`config.mk`:
```
export PLATFORM = asap7
export DESIGN_NAME = sd_frame_snapshot_sched
export DESIGN_NICKNAME = d
export VERILOG_FILES = /design/src/rtl/sd_snap_pkg.sv /design/src/rtl/sd_busy_watchdog.sv /design/src/rtl/sd_frame_snapshot_sched.sv
export SDC_FILE = /design/constraint.sdc
export NUM_CORES = 1
export LEC_CHECK = 0
export BUFFER_PORTS_ARGS = -buffer_cell BUFx4_ASAP7_75t_R
export CORE_ASPECT_RATIO = 1.25
export CORE_UTILIZATION = 45
export CORNER = BC
export DETAILED_ROUTE_END_ITERATION = 10
export PLACE_DENSITY = 0.64
export SLEW_MARGIN = 25
export SYNTH_ARGS = -nofsm -noshare
export SYNTH_HDL_FRONTEND = slang
export SYNTH_SLANG_ARGS = --single-unit
```
`constraint.sdc`:
```
# times in ps, capacitances in fF
create_clock -name i_sys_clk -period 433 [get_ports i_sys_clk]
set_clock_uncertainty 20 [all_clocks]
set_input_delay 64.95 -clock i_sys_clk [delete_from_list [all_inputs] [get_ports i_sys_clk]]
set_output_delay 64.95 -clock i_sys_clk [all_outputs]
set_load 5 [all_outputs]
```
`src/rtl/sd_snap_pkg.sv`:
```
// Shared types and frame geometry for the SD snapshot schedulers.
// The default sector count is derived from the display frame size.
package sd_snap_pkg;

  typedef enum logic [2:0] {
    StIdle,
    StArm,
    StIssue,
    StWaitHi,
    StWaitLo,
    StNext,
    StDone,
    StErr
  } snap_state_e;

  localparam int unsigned H_PIXEL         = 1280;
  localparam int unsigned V_PIXEL         = 720;
  localparam int unsigned BYTES_PER_PIXEL = 2;
  localparam int unsigned SECTOR_BYTES    = 512;

  // Rounds up so a frame that is not a whole number of sectors is still stored completely.
  function automatic logic [15:0] frame_sectors(input int unsigned h, input int unsigned v,
                                                input int unsigned bpp,
                                                input int unsigned sect_bytes);
    int unsigned bytes;
    bytes = h * v * bpp;
    return 16'((bytes + sect_bytes - 1) / sect_bytes);
  endfunction

  localparam logic [15:0] FRAME_SECTORS_DFLT =
    frame_sectors(H_PIXEL, V_PIXEL, BYTES_PER_PIXEL, SECTOR_BYTES);

endpackage

```
`src/rtl/sd_busy_watchdog.sv`:
```
// Counts cycles spent waiting for the SD controller to acknowledge a sector write.
// o_timeout rises in the LIMIT-th enabled cycle after a clear.
module sd_busy_watchdog #(
  parameter logic [15:0] LIMIT = 16'd50000
) (
  input  logic i_clk,
  input  logic i_rst,
  input  logic i_clr,
  input  logic i_en,
  output logic o_timeout
);

  logic [15:0] r_cnt;
  logic [15:0] w_limit_m1;

  assign w_limit_m1 = (LIMIT == 16'd0) ? 16'd0 : LIMIT - 16'd1;

  always_ff @(posedge i_clk) begin
    if (i_rst || i_clr) begin
      r_cnt <= '0;
    end else if (i_en && (r_cnt != 16'hFFFF)) begin
      r_cnt <= r_cnt + 16'd1;
    end
  end

  assign o_timeout = i_en && (r_cnt >= w_limit_m1);

endmodule

```
`src/rtl/sd_frame_snapshot_sched.sv`:
```
// One-frame snapshot scheduler: waits for a frame boundary after a key press, then
// streams FRAME_SECTORS sector writes to sd_ctrl while owning the SDRAM read FIFO.
module sd_frame_snapshot_sched
  import sd_snap_pkg::*;
#(
  parameter logic [31:0] SECTOR_BASE   = 32'd1000,
  parameter logic [15:0] FRAME_SECTORS = FRAME_SECTORS_DFLT,
  parameter logic [15:0] BUSY_TIMEOUT  = 16'd50000
) (
  input  logic        i_sys_clk,
  input  logic        i_sys_rst,
  input  logic        i_key_flag,
  input  logic        i_frame_start,
  input  logic        i_sd_init_end,
  input  logic        i_wr_busy,
  output logic        o_wr_en,
  output logic [31:0] o_wr_addr,
  output logic        o_frame,
  output logic        o_busy,
  output logic        o_done,
  output logic        o_err,
  output logic [15:0] o_sect_cnt
);

  snap_state_e r_state;
  snap_state_e w_state_d;

  logic        r_wr_en;
  logic [31:0] r_wr_addr;
  logic        r_frame;
  logic        r_busy;
  logic        r_done;
  logic        r_err;
  logic [15:0] r_sect_cnt;

  logic w_wd_clr;
  logic w_wd_en;
  logic w_timeout;
  logic w_accept;
  logic w_launch;
  logic w_sect_done;
  logic w_addr_step;

  assign w_wd_clr = (r_state == StIssue);
  assign w_wd_en  = (r_state == StWaitHi);

  sd_busy_watchdog #(
    .LIMIT (BUSY_TIMEOUT)
  ) u_watchdog (
    .i_clk     (i_sys_clk),
    .i_rst     (i_sys_rst),
    .i_clr     (w_wd_clr),
    .i_en      (w_wd_en),
    .o_timeout (w_timeout)
  );

  always_comb begin
    w_state_d = r_state;
    unique case (r_state)
      StIdle: begin
        if (i_key_flag && i_sd_init_end) begin
          w_state_d = StArm;
        end
      end
      StArm: begin
        if (i_frame_start) begin
          w_state_d = StIssue;
        end
      end
      // A busy already high alongside wr_en counts as the acknowledge.
      StIssue: begin
        w_state_d = i_wr_busy ? StWaitLo : StWaitHi;
      end
      StWaitHi: begin
        if (i_wr_busy) begin
          w_state_d = StWaitLo;
        end else if (w_timeout) begin
          w_state_d = StErr;
        end
      end
      StWaitLo: begin
        if (!i_wr_busy) begin
          w_state_d = StNext;
        end
      end
      StNext: begin
        w_state_d = (r_sect_cnt == FRAME_SECTORS) ? StDone : StIssue;
      end
      StDone:  w_state_d = StIdle;
      StErr:   w_state_d = StIdle;
      default: w_state_d = StIdle;
    endcase
  end

  assign w_accept    = (r_state == StIdle)   && (w_state_d == StArm);
  assign w_launch    = (r_state == StArm)    && (w_state_d == StIssue);
  assign w_sect_done = (r_state == StWaitLo) && (w_state_d == StNext);
  assign w_addr_step = (r_state == StNext)   && (w_state_d == StIssue);

  // Outputs are computed from the next state so every output is a flop.
  always_ff @(posedge i_sys_clk) begin
    if (i_sys_rst) begin
      r_state    <= StIdle;
      r_wr_en    <= 1'b0;
      r_wr_addr  <= SECTOR_BASE;
      r_frame    <= 1'b0;
      r_busy     <= 1'b0;
      r_done     <= 1'b0;
      r_err      <= 1'b0;
      r_sect_cnt <= '0;
    end else begin
      r_state <= w_state_d;
      r_wr_en <= (w_state_d == StIssue);
      r_busy  <= (w_state_d != StIdle);
      r_done  <= (w_state_d == StDone);
      if (w_accept) begin
        r_err      <= 1'b0;
        r_sect_cnt <= '0;
        r_wr_addr  <= SECTOR_BASE;
      end
      if (w_launch) begin
        r_frame <= 1'b1;
      end
      if ((w_state_d == StDone) || (w_state_d == StErr)) begin
        r_frame <= 1'b0;
      end
      if (w_state_d == StErr) begin
        r_err <= 1'b1;
      end
      if (w_sect_done) begin
        r_sect_cnt <= r_sect_cnt + 16'd1;
      end
      if (w_addr_step) begin
        r_wr_addr <= r_wr_addr + 32'd1;
      end
    end
  end

  assign o_wr_en    = r_wr_en;
  assign o_wr_addr  = r_wr_addr;
  assign o_frame    = r_frame;
  assign o_busy     = r_busy;
  assign o_done     = r_done;
  assign o_err      = r_err;
  assign o_sect_cnt = r_sect_cnt;

endmodule
```
## Word level (Yosys, flattened, before mapping)

Index checks and enable logic that the tools add are counted.

| cells by class | value |
|---|---|
| add/subtract/negate cells | 3 |
| $lt $le $gt $ge | 1 |
| equal/unequal tests | 14 |
| multiplexer cells | 14 |
| reduce and logical (&&, ||, !) cells | 16 |

Operators by type and width:

| kind | count |
|---|---|
| 32-bit 2-to-1 mux | 2 |
| 16-bit by 1-bit adder with 16-bit output, second input constant | 2 |
| 32-bit by 1-bit adder with 32-bit output, second input constant | 1 |
| 16-bit 2-to-1 mux | 2 |
| 3-bit equality test, second input constant | 7 |
| 3-bit 2-to-1 mux | 7 |
| 3-bit case mux with 7 select lines | 1 |
| 16-bit by 12-bit equality test with 1-bit output, second input constant | 1 |
| 16-bit >= comparator, second input constant | 1 |
| 16-bit inequality test, second input constant | 1 |
| 3-bit by 2-bit equality test with 1-bit output, second input constant | 3 |
| 1-bit logical AND | 7 |
| 3-bit by 1-bit equality test with 1-bit output, second input constant | 2 |
| 2-bit nonzero test | 3 |
| 2-bit OR reduction | 2 |
| 3-bit zero test | 1 |
| 3-bit nonzero test | 1 |
| 1-bit logical OR | 2 |
| 1-bit 2-to-1 mux | 2 |

| word-level totals | value |
|---|---|
| bits in registers | 72 |
| input bits | 6 |
| output and inout port bits | 53 |
| word-level logic and storage cells | 57 |

## Depth between registers and ports, before layout

Gate-level depths: netlist of run 1.

| logic depth | value |
|---|---|
| depth in word-level cells | 9 |
| gate-level depth with buffers | 8 |
| depth with buffers taken out | 5 |

## Cells and area by module

Synthesis of run 1 repeated with hierarchy kept, for this count alone.

| second synthesis, totals | value |
|---|---|
| cell total of the unflattened synthesis | 515 |
| area total of the unflattened synthesis | 61.834 um2 |

By module, submodules not included:

| module | times used | cells an instance | area an instance (um2) | sequential area each (um2) |
|---|---|---|---|---|
| sd_frame_snapshot_sched | 1 | 413 | 48.376 | 16.330 |
| sd_busy_watchdog | 1 | 102 | 13.457 | 4.666 |

## Worst setup path after synthesis of run 1

OpenSTA, ideal clock, no wires.

| path | value |
|---|---|
| path kind | input -> register |
| start point | input port i_wr_busy |
| end point | register r_sect_cnt[14] (netlist: o_sect_cnt[14]) |
| setup time | 13.9 ps |
| data arrival time | 223.6 ps |
| required time | 399.1 ps |
| setup slack | 175.5 ps |
| stages on the path | 7 |
| path buffers | 2 |
| cells stage by stage | OR2x2 > BUFx6f > OR5x1 > BUFx3 > OR5x1 > OR4x1 > AOI21x1 |

| on the way | value |
|---|---|
| word-level cells in the longest chain between the ends | 5 |
| elaborated cells between the ends (all ways) | 10 |
| those cells by class | eq/ne: 2; mux: 5; reduce/logical: 3 |

Ends and longest elaborated chain:

| element | RTL line | source |
|---|---|---|
| start: declaration | sd_frame_snapshot_sched.sv:15 | `input logic i_wr_busy,` |
| 3-bit 2-to-1 mux, on equally long branches | sd_frame_snapshot_sched.sv:72, sd_frame_snapshot_sched.sv:75, sd_frame_snapshot_sched.sv:82 |  |
| 3-bit case mux with 7 select lines * | sd_frame_snapshot_sched.sv:59 | `unique case (r_state)` |
| 3-bit equality test / 3-bit by 1-bit equality test with 1-bit output (equally long branches) | sd_frame_snapshot_sched.sv:97, sd_frame_snapshot_sched.sv:95 |  |
| 1-bit logical AND, on equally long branches | sd_frame_snapshot_sched.sv:97, sd_frame_snapshot_sched.sv:95 |  |
| 16-bit 2-to-1 mux / 2-bit nonzero test (equally long branches) | n/a |  |
| end signal: assignment | sd_frame_snapshot_sched.sv:131 | `r_sect_cnt <= r_sect_cnt + 16'd1;` |
| end: declaration | sd_frame_snapshot_sched.sv:34 | `logic [15:0] r_sect_cnt;` |

Mark *: on every way between the ends. The rest lies on a longest branch, timed or not.
A chain may end at the register's enable or synchronous reset.

## Final worst setup path of run 1

| path | value |
|---|---|
| start point | register r_state[1] |
| end point | register r_wr_addr[12] (netlist: o_wr_addr[12]) |

| on the way | value |
|---|---|
| word-level cells in the longest chain between the ends | 8 |
| elaborated cells between the ends (all ways) | 22 |
| those cells by class | eq/ne: 9; mux: 7; reduce/logical: 6 |

Ends and longest elaborated chain:

| element | RTL line | source |
|---|---|---|
| start: declaration | sd_frame_snapshot_sched.sv:25 | `snap_state_e r_state;` |
| start signal: assignment | sd_frame_snapshot_sched.sv:103 | `r_state <= StIdle;` |
| start signal: assignment | sd_frame_snapshot_sched.sv:112 | `r_state <= w_state_d;` |
| 3-bit by 2-bit equality test with 1-bit output | sd_frame_snapshot_sched.sv:45, sd_frame_snapshot_sched.sv:59 |  |
| 1-bit logical AND | sd_busy_watchdog.sv:26 | `assign o_timeout = i_en && (r_cnt >= w_limit_m1);` |
| 3-bit 2-to-1 mux | sd_frame_snapshot_sched.sv:77 | `end else if (w_timeout) begin` |
| 3-bit 2-to-1 mux | sd_frame_snapshot_sched.sv:75 | `if (i_wr_busy) begin` |
| 3-bit case mux with 7 select lines | sd_frame_snapshot_sched.sv:59 |  |
| 3-bit by 2-bit equality test with 1-bit output / 3-bit by 1-bit equality test with 1-bit output (equally long branches) | sd_frame_snapshot_sched.sv:98, sd_frame_snapshot_sched.sv:95 |  |
| 1-bit logical AND, on equally long branches | sd_frame_snapshot_sched.sv:98, sd_frame_snapshot_sched.sv:95 |  |
| 32-bit 2-to-1 mux / 2-bit nonzero test (equally long branches) | n/a |  |
| end signal: assignment | sd_frame_snapshot_sched.sv:134 | `r_wr_addr <= r_wr_addr + 32'd1;` |
| end: declaration | sd_frame_snapshot_sched.sv:29 | `logic [31:0] r_wr_addr;` |

Several ways; a longest one is shown, not always the timed one.

==> results of run 1 <==
-- placed cells by master, fill, tap and decap left out, types with 2 or more instances in the layout --
| cell type | netlist | routed |
|---|---|---|
| INVx1 | 73 | 73 |
| DFFHQNx1 | 72 | 72 |
| BUFx4 | 0 | 67 |
| OR3x1 | 36 | 36 |
| AND3x1 | 30 | 30 |
| AO21x1 | 27 | 27 |
| OR4x1 | 27 | 27 |
| NOR2x1 | 20 | 20 |
| OR5x1 | 19 | 19 |
| OR2x2 | 19 | 19 |
| NAND2x1 | 18 | 18 |
| AND2x2 | 16 | 16 |
| AND4x1 | 15 | 15 |
| OA21x2 | 15 | 15 |
| AOI21x1 | 15 | 15 |
| OA211x2 | 15 | 15 |
| OAI21x1 | 10 | 10 |
| AO22x1 | 9 | 9 |
| NOR3x1 | 8 | 8 |
| AND5x1 | 6 | 6 |
| XNOR2x2 | 6 | 6 |
| AOI22x1 | 5 | 5 |
| AOI221x1 | 4 | 4 |
| AO32x1 | 4 | 4 |
| BUFx2 | 27 | 4 |
| BUFx3 | 3 | 3 |
| OR3x4 | 2 | 2 |
| AOI211x1 | 2 | 2 |
| NAND3x1 | 2 | 2 |
| OA31x2 | 2 | 2 |
| OR2x4 | 2 | 2 |
| BUFx4f | 0 | 2 |
-- cells in the mapped netlist (4+ instances only) --
library cell / number
AND2x2: 16
AND3x1: 30
AND4x1: 15
AND5x1: 6
AO21x1: 27
AO22x1: 9
AO32x1: 4
AOI21x1: 15
AOI221x1: 4
AOI22x1: 5
BUFx2: 27
DFFHQNx1: 72
INVx1: 73
NAND2x1: 18
NOR2x1: 20
NOR3x1: 8
OA211x2: 15
OA21x2: 15
OAI21x1: 10
OR2x2: 19
OR3x1: 36
OR4x1: 27
OR5x1: 19
XNOR2x2: 6
-- power by group --
part	switching [mW]	internal [mW]
combinational	0.0190	0.0111
clock	0.0853	0.0724
sequential	0.00210	0.252
total	0.106	0.335
-- layout make-up --
cell class	count	area, sq um
Clock buffer	15	1.44
Fill cell	755	65.8
Inverter	73	3.19
Multi-Input combinational cell	336	35.3
Sequential cell	72	21.0
Tap cell	96	2.80
Timing Repair Buffer	61	6.18
-- per-layer routing --
| metal | part of all wire (%) | track usage, % | wire [um] | up-vias |
|---|---|---|---|---|
| M3 | 51 | 17.2 | 668 | 280 |
| M6 | 0 | 0 | 0 | 0 |
| M4 | 9.1 | 2.43 | 118 | 32 |
| M2 | 37 | 18.9 | 486 | 2608 |
| M7 | 0 | 0 | 0 | - |
| M1 | - | - | - | 1915 |
| M5 | 2.0 | 2.44 | 26 | 0 |
-- sequential cells by signal, summed over array words and instances, names as in the netlist, 3 cells and up --
register and cells:
o_wr_addr 32, o_sect_cnt 16, u_watchdog.r_cnt 16, r_state 3
-- kinds of logic (layout without fill, tap and decap cells) --
family,after synthesis,after routing
compound gates,110,110
xor+xnor,6,6
flops,72,72
simple gates,220,220
buf+inv,106,149
-- worst paths after layout --
check	startpoint	end	slack, ps
worst min register to register	o_wr_addr[21]	o_wr_addr[21]	21
worst max register to register	r_state[1]	o_wr_addr[12]	138
worst max-delay path	r_state[1]	o_wr_addr[12]	138
worst min-delay path	o_wr_addr[21]	o_wr_addr[21]	21
==> metrics.csv, run 1 <==
stage,metric,value,unit
run_status,status,completed,
hold_path,hold_depth,1,
global_route,grt_max_degree,39,
setup_path,crit_path_max_incr_delay,60,ps
sta,maxSlewViolCount,0,
sta,hold_viol_final,0,
drt,drt-total-wl,1.30,mm
die,ios,59,
setup_path,crit_buf_inv,2,
synthesis,yosysTopAreaCellShare,33.8,%
setup_path,worstPathCellList,INVx1 > OR3x4 > AO21x1 > BUFx3 > OR4x1 > NAND2x1,
synthesis,synth_fa_ha_area_share,0,%
clocking,ctsResizeCount,0,
global_route,grt_pass1_wl,2.09,mm
global_route,overflow,0,
synthesis,yosys_register_bits,72,
setup_path,rr_worst_depth,6,
clocking,clock_path_buffers,2,
sta,timing.hold.ws,21.2,ps
place,portBuffers,58,
synthesis,synth_cell_types,33,
setup_path,worstPathArrival,313,ps
sta,slew_headroom,61.1,%
layout,design_area,70.0,sq um
sta,finalCritPeriodShare,68.1,%
sta,setup_ws,138,ps
sta,period_minus_slack,295,ps
place,gp_congestion,0.527,
drt,vias,4835,
drt,drtIter0Drc,152,
setup_path,end_kind,flip-flop,
layout,syn_to_final_growth,12.5,%
setup_path,slowest_stage,AO21x1,
clocking,clockRootBuffer,BUFx4,
die,num_rows,48,
clocking,numCtsBuffers,9,
setup_path,setup.worst_path.start_class,flip-flop,
drt,routedWlPerCell,1.99,um
sta,tns,0,ps
die,core,136,sq um
synthesis,synth.avg_cell_area,0.121,sq um
sta,setup_viol,0,
run,cap_viol_max_count,0,
die,die-width,12.5,um
synthesis,synth-xor-area-share,1.55,%
drt,drt-pass1-iter-count,4,
synthesis,async_flop_share,0,%
synthesis,synthSimpleGateAreaFrac,34.5,%
hold_path,hp-class,reg2reg,
clocking,ctsHtreeMaxLevel,3,
die,start_util,45.8,%
setup_path,cp.required,451,ps
clocking,clk_latency,47,ps
layout,final_cells,653,
synthesis,yosysTopAreaCell,DFFHQNx1,
synthesis,synth_compound_area_share,20.8,%
drt,vias_per_cell,7.40,
power,p_total,442,uW
sta,rsz0062_at_grt,no,
die,die_height,15.1,um
synthesis,yosys_warnings,1,
drt,ant_nets,0,
synthesis,synthesis.area,62.2,sq um
clocking,hold_buffers,0,
setup_path,cp.depth,6,
layout,drive_above_1_share,27.6,%
sta,worst_slew_pin_slew,125,ps
clocking,cts_tree,built,
setup_path,cp_top_family,simple AND/OR/NAND/NOR gates,
die,dieArea,190,sq um
power,power.leakage,44.8,nW
place,pre_cts_slack,139,ps
sta,fmax,3390,MHz
setup_path,path_class,reg2reg,
synthesis,synthFlopType,DFFHQNx1,
synthesis,synth.area.top_cells,"DFFHQNx1 (34%), INVx1 (5.1%), OR3x1 (5.1%), OR4x1 (4.4%), AND3x1 (4.2%)",
place,placed_cell_area,68.5,sq um
drt,drc,0,
global_route,grt_pass1_vias,4434,
place,hpwl,923,um
clocking,path_clk_slew,17,ps
synthesis,synth_comb_area_leader,simple AND/OR/NAND/NOR gates,
layout,nNetsFinal,559,
layout,num_antenna_cells,0,
power,power.density,6310,nW/um^2
place,placed_cells,638,
clocking,cts_setup_buffers,0,
layout,final_util,51.5,%
synthesis,syn_nets,520,
clocking,cts_sinks,72,
synthesis,ys_seq_area_share,33.8,%
synthesis,postSynthCellCount,514,
setup_path,path_max_fanout,24,
power,ir_drop,0.00244,V
global_route,grt_use_total,8.43,%
(Power assumes the default switching activity.)
==> inputs of run 2 (changes only) <==
- PLACE_DENSITY: 0.64 -> 0.66
- clock period: 433 -> 250 ps (I/O delays scaled with it)
==> run 2 against run 1 <==
Compared with the run above: register-to-register slack got worse by 120 ps; fmax increased by 25%; design area rose by 7.5%; global-route usage grew 0.18 points; count of clock-buffer cells in the layout rose by 1; utilization grew 3.9 points; critical path depth stayed put; wire length is 2.2% higher; critical path type unchanged; critical endpoint is now o_sect_cnt[14]; largest cell class unchanged.
==> metrics.csv, run 2 (synthesized netlist as in run 1, its figures left out) <==
stage,metric,value,unit
die,start_util,45.8,%
clocking,clock_path_buffers,2,
drt,drc,0,
sta,timing.hold.ws,4.65,ps
die,dieArea,190,sq um
die,die-width,12.5,um
power,ir_drop,0.00501,V
drt,drtIter0Drc,107,
layout,syn_to_final_growth,20.9,%
sta,slew_headroom,74.6,%
sta,worst_slew_pin_slew,81.3,ps
layout,largest_reg_flops,32,
drt,ant_nets,0,
drt,drt-total-wl,1.33,mm
drt,drt-pass1-iter-count,4,
layout,final_common_cell,INVx1,
sta,period_minus_slack,236,ps
global_route,grt_use_total,8.61,%
sta,fmax,4240,MHz
setup_path,path_max_fanout,5,
hold_path,hp-class,in2reg,
clocking,path_clk_slew,17,ps
setup_path,end_kind,flip-flop,
setup_path,worstPathArrival,254,ps
die,die_height,15.1,um
place,portBuffers,58,
power,p_total,858,uW
global_route,grt_pass1_wl,2.14,mm
clocking,ctsResizeCount,0,
layout,nNetsFinal,608,
layout,seq_area,21.0,sq um
layout,layout_common_cells,"INVx1 (73), DFFHQNx1 (72), BUFx4 (67), BUFx3 (43), OR3x1 (36)",
clocking,clk_latency,48,ps
layout,multi_input_area,35.3,sq um
run_status,status,completed,
sta,hold_viol_final,0,
sta,setup_ws,14.4,ps
sta,maxSlewViolCount,0,
sta,setup_viol,0,
die,ios,59,
clocking,cts_sinks,72,
clocking,cts_tree,built,
drt,vias,4961,
global_route,grt_pass1_vias,4670,
drt,vias_per_cell,7.06,
die,num_rows,48,
power,power.density,11400,nW/um^2
setup_path,cp.required,268,ps
clocking,numCtsBuffers,9,
drt,routedWlPerCell,1.89,um
clocking,ctsHtreeMaxLevel,3,
power,power.leakage,52.8,nW
layout,num_antenna_cells,0,
place,gp_congestion,0.556,
global_route,grt_max_degree,24,
setup_path,setup.worst_path.start_class,flip-flop,
setup_path,path_class,reg2reg,
sta,finalCritPeriodShare,94.3,%
place,hpwl,1.00,mm
global_route,overflow,0,
die,core,136,sq um
layout,drive_above_1_share,33.6,%
clocking,clockRootBuffer,BUFx4,
sta,tns,0,ps
run,cap_viol_max_count,0,
layout,num-fill-cells,750,
sta,rsz0062_at_grt,no,
place,pre_cts_slack,13.9,ps
## run 2: metal layers
layer	up-vias	GRT usage [%]	wire [um]
M1	2014	-	-
M2	2644	18.6	477
M3	262	18.3	695
M4	41	2.65	126
M5	0	2.09	29
M6	0	0	0
M7	-	0	0
## run 2: per-stage QoR
step           std cells  util (%)  cell area (sq um)
6_report             703      55.4               75.2
3_5_place_dp         684      53.7               72.9
4_1_cts              702      55.3               75.1
2_1_floorplan        514         -               62.2
3_3_place_gp         684      53.7               72.9
5_1_grt              703      55.4               75.2
## run 2: repair_timing
action                                 4_1_cts  5_1_grt
endpoints found under the hold margin        7        1
hold buffers                                 2        1
setup buffers                                0        0
setup endpoints to repair                    0        0
## run 2: worst paths after layout
kind / startpoint / endpoint / slack (ps) / cells past startpoint
setup / recovery: o_sect_cnt[0] / o_sect_cnt[14] / 14 / 6
hold / removal: i_frame_start / r_state[1] / 5 / 4
setup reg to reg: o_sect_cnt[0] / o_sect_cnt[14] / 14 / 6
hold reg to reg: u_watchdog.r_cnt[15] / u_watchdog.r_cnt[15] / 22 / 1
## run 2: where the power goes
group	internal (mW)	leakage [nW]	switching, mW
clock	0.204	1.72	0.156
sequential	0.436	11.6	0.00139
combinational	0.0240	39.5	0.0370
total	0.664	52.8	0.194
## run 2: critical path: stages, from the launching register on
cell	delay (ps)
DFFHQNx1	39
BUFx3	19
OR3x1	27
OR5x1	37
OR5x1	43
OR4x1	30
AOI21x1	9
## run 2: final cells by class
cell class                      instances  share of cell area, %
Inverter                               73                   4.25
Tap cell                               96                   3.72
Clock buffer                           16                   2.77
Timing Repair Buffer                  110                   14.3
Sequential cell                        72                   27.9
Multi-Input combinational cell        336                   47.0
==> inputs of run 3 (changes only) <==
- CORE_ASPECT_RATIO: 1.25 -> default
- CTS_CLUSTER_SIZE: default -> 10
==> run 3 against run 2 <==
Compared with the run above: first-iteration DRC count fell by 9.3%; clock power fell by 8.6%; critical endpoint unchanged; sequential cell count did not move; utilization fell by 0.90 points; fmax fell by 0.17%; die area fell by 0.16%; via count rose by 0.18%; largest cell class unchanged.
==> metrics.csv, run 3 (synthesized netlist as in run 1, its figures left out) <==
stage,metric,value,unit
global_route,m3_usage,17.9,%
clocking,clk_latency,48,ps
sta,rsz0062_at_grt,no,
drt,drtIter0Drc,97,
sta,slew_headroom,75.6,%
clocking,ctsResizeCount,0,
hold_path,hp-class,in2reg,
setup_path,cp.required,269,ps
drt,m3_length,660,um
drt,drc,0,
layout,syn_to_final_growth,19.2,%
setup_path,crit_path_max_incr_delay,44,ps
sta,setup_viol,0,
setup_path,setup.worst_path.start_class,flip-flop,
setup_path,end_kind,flip-flop,
setup_path,crit_buf_inv,1,
setup_path,worstPathArrival,255,ps
global_route,grt_pass1_wl,2.23,mm
drt,vias,4970,
sta,maxSlewViolCount,0,
sta,tns,0,ps
layout,final_cells,689,
die,die-width,13.8,um
clocking,ctsHtreeMaxLevel,3,
power,power.density,11200,nW/um^2
layout,final_common_cell,INVx1,
die,start_util,45.7,%
run,cap_viol_max_count,0,
place,portBuffers,58,
layout,drive_above_1_share,33.2,%
layout,num-fill-cells,753,
sta,hold_viol_final,0,
layout,final_util,54.5,%
drt,ant_nets,0,
clocking,cts_sinks,72,
layout,nNetsFinal,604,
die,dieArea,189,sq um
global_route,overflow,0,
layout,largest_reg_flops,32,
clocking,path_clk_slew,17,ps
power,power.leakage,51.7,nW
global_route,grt_pass1_vias,4689,
setup_path,worstPathCellList,BUFx3 > OR3x1 > OR5x1 > OR5x1 > OR4x1 > AOI21x1,
layout,num_antenna_cells,0,
clocking,clockRootBuffer,BUFx4,
clocking,numCtsBuffers,9,
place,hpwl,996,um
setup_path,path_class,reg2reg,
setup_path,path_max_fanout,5,
setup_path,cp_top_family,simple AND/OR/NAND/NOR gates,
clocking,cts_tree,built,
sta,worst_slew_pin_slew,78.0,ps
drt,routedWlPerCell,1.96,um
sta,period_minus_slack,236,ps
drt,drt-pass1-iter-count,3,
die,core,136,sq um
drt,wl_m4,102,um
setup_path,slowest_stage,OR5x1,
power,ir_drop,0.00337,V
global_route,grt_max_degree,21,
clocking,clock_path_buffers,2,
global_route,grt_use_total,8.96,%
global_route,grtUsagem4,2.34,%
drt,vias_per_cell,7.21,
run_status,status,completed,
place,gp_congestion,0.534,
sta,fmax,4240,MHz
die,num_rows,43,
sta,finalCritPeriodShare,94.4,%
place,placed_cells,670,
die,ios,59,
drt,drt-total-wl,1.35,mm
die,die_height,13.8,um
global_route,grt.busiest_layer,M2,
drt,drt-m2-wl,553,um
global_route,use_m2,20.3,%
setup_path,cpMostUsedCell,OR5x1,
layout,layout_common_cells,"INVx1 (73), DFFHQNx1 (72), BUFx4 (67), BUFx3 (42), OR3x1 (36)",
-- run 3: final cells by class --
cell class	instances	area (sq um)	area share, %
clock buffer	15	1.76	2.38
clock inverter	1	0.0729	0.0983
inverter	73	3.19	4.31
multi-input combinational	336	35.3	47.7
sequential	72	21.0	28.3
tap	86	2.51	3.38
timing repair buffer	106	10.2	13.8
-- run 3: final timing paths --
check	startpoint	slack [ps]	cells after the start	endpoint
setup reg to reg	o_sect_cnt[0]	14	6	o_sect_cnt[14]
hold reg to reg	u_watchdog.r_cnt[15]	24	1	u_watchdog.r_cnt[15]
setup / recovery	o_sect_cnt[0]	14	6	o_sect_cnt[14]
hold / removal	i_sys_rst	3	3	r_state[0]
-- run 3: metrics by stage --
stage          setup WS (ps)  instance area (sq um)  hold WS (ps)  power, mW
5_1_grt                 8.74                   74.1         0.748      0.846
3_5_place_dp            14.5                   72.1          22.1      0.513
2_1_floorplan          0.304                   62.2          18.0      0.499
4_1_cts                 14.9                   74.1          1.22      0.829
3_3_place_gp            15.3                   72.1          21.8      0.513
6_report                14.0                   74.1          3.49      0.827
-- run 3: tightest hold or removal path, stage by stage --
cell    delay [ps]
BUFx2           10
BUFx4           23
NOR2x1          11
-- run 3: timing repair --
action,4_1_cts,5_1_grt
hold endpoints to repair,2,0
setup buffers,0,0
setup endpoints to repair,0,0
hold buffers,3,0
-- run 3: power breakdown --
part	internal [mW]	leakage [nW]	switching, mW
registers	0.436	11.6	0.00247
logic	0.0237	38.7	0.0359
clock network	0.171	1.45	0.158
total	0.630	51.7	0.197
-- run 3: routing by layer --
metal	share of wire, %	up-vias
M6	0	0
M3	49	254
M5	2.7	0
M2	41	2666
M7	0	-
M1	-	2006
M4	7.5	44
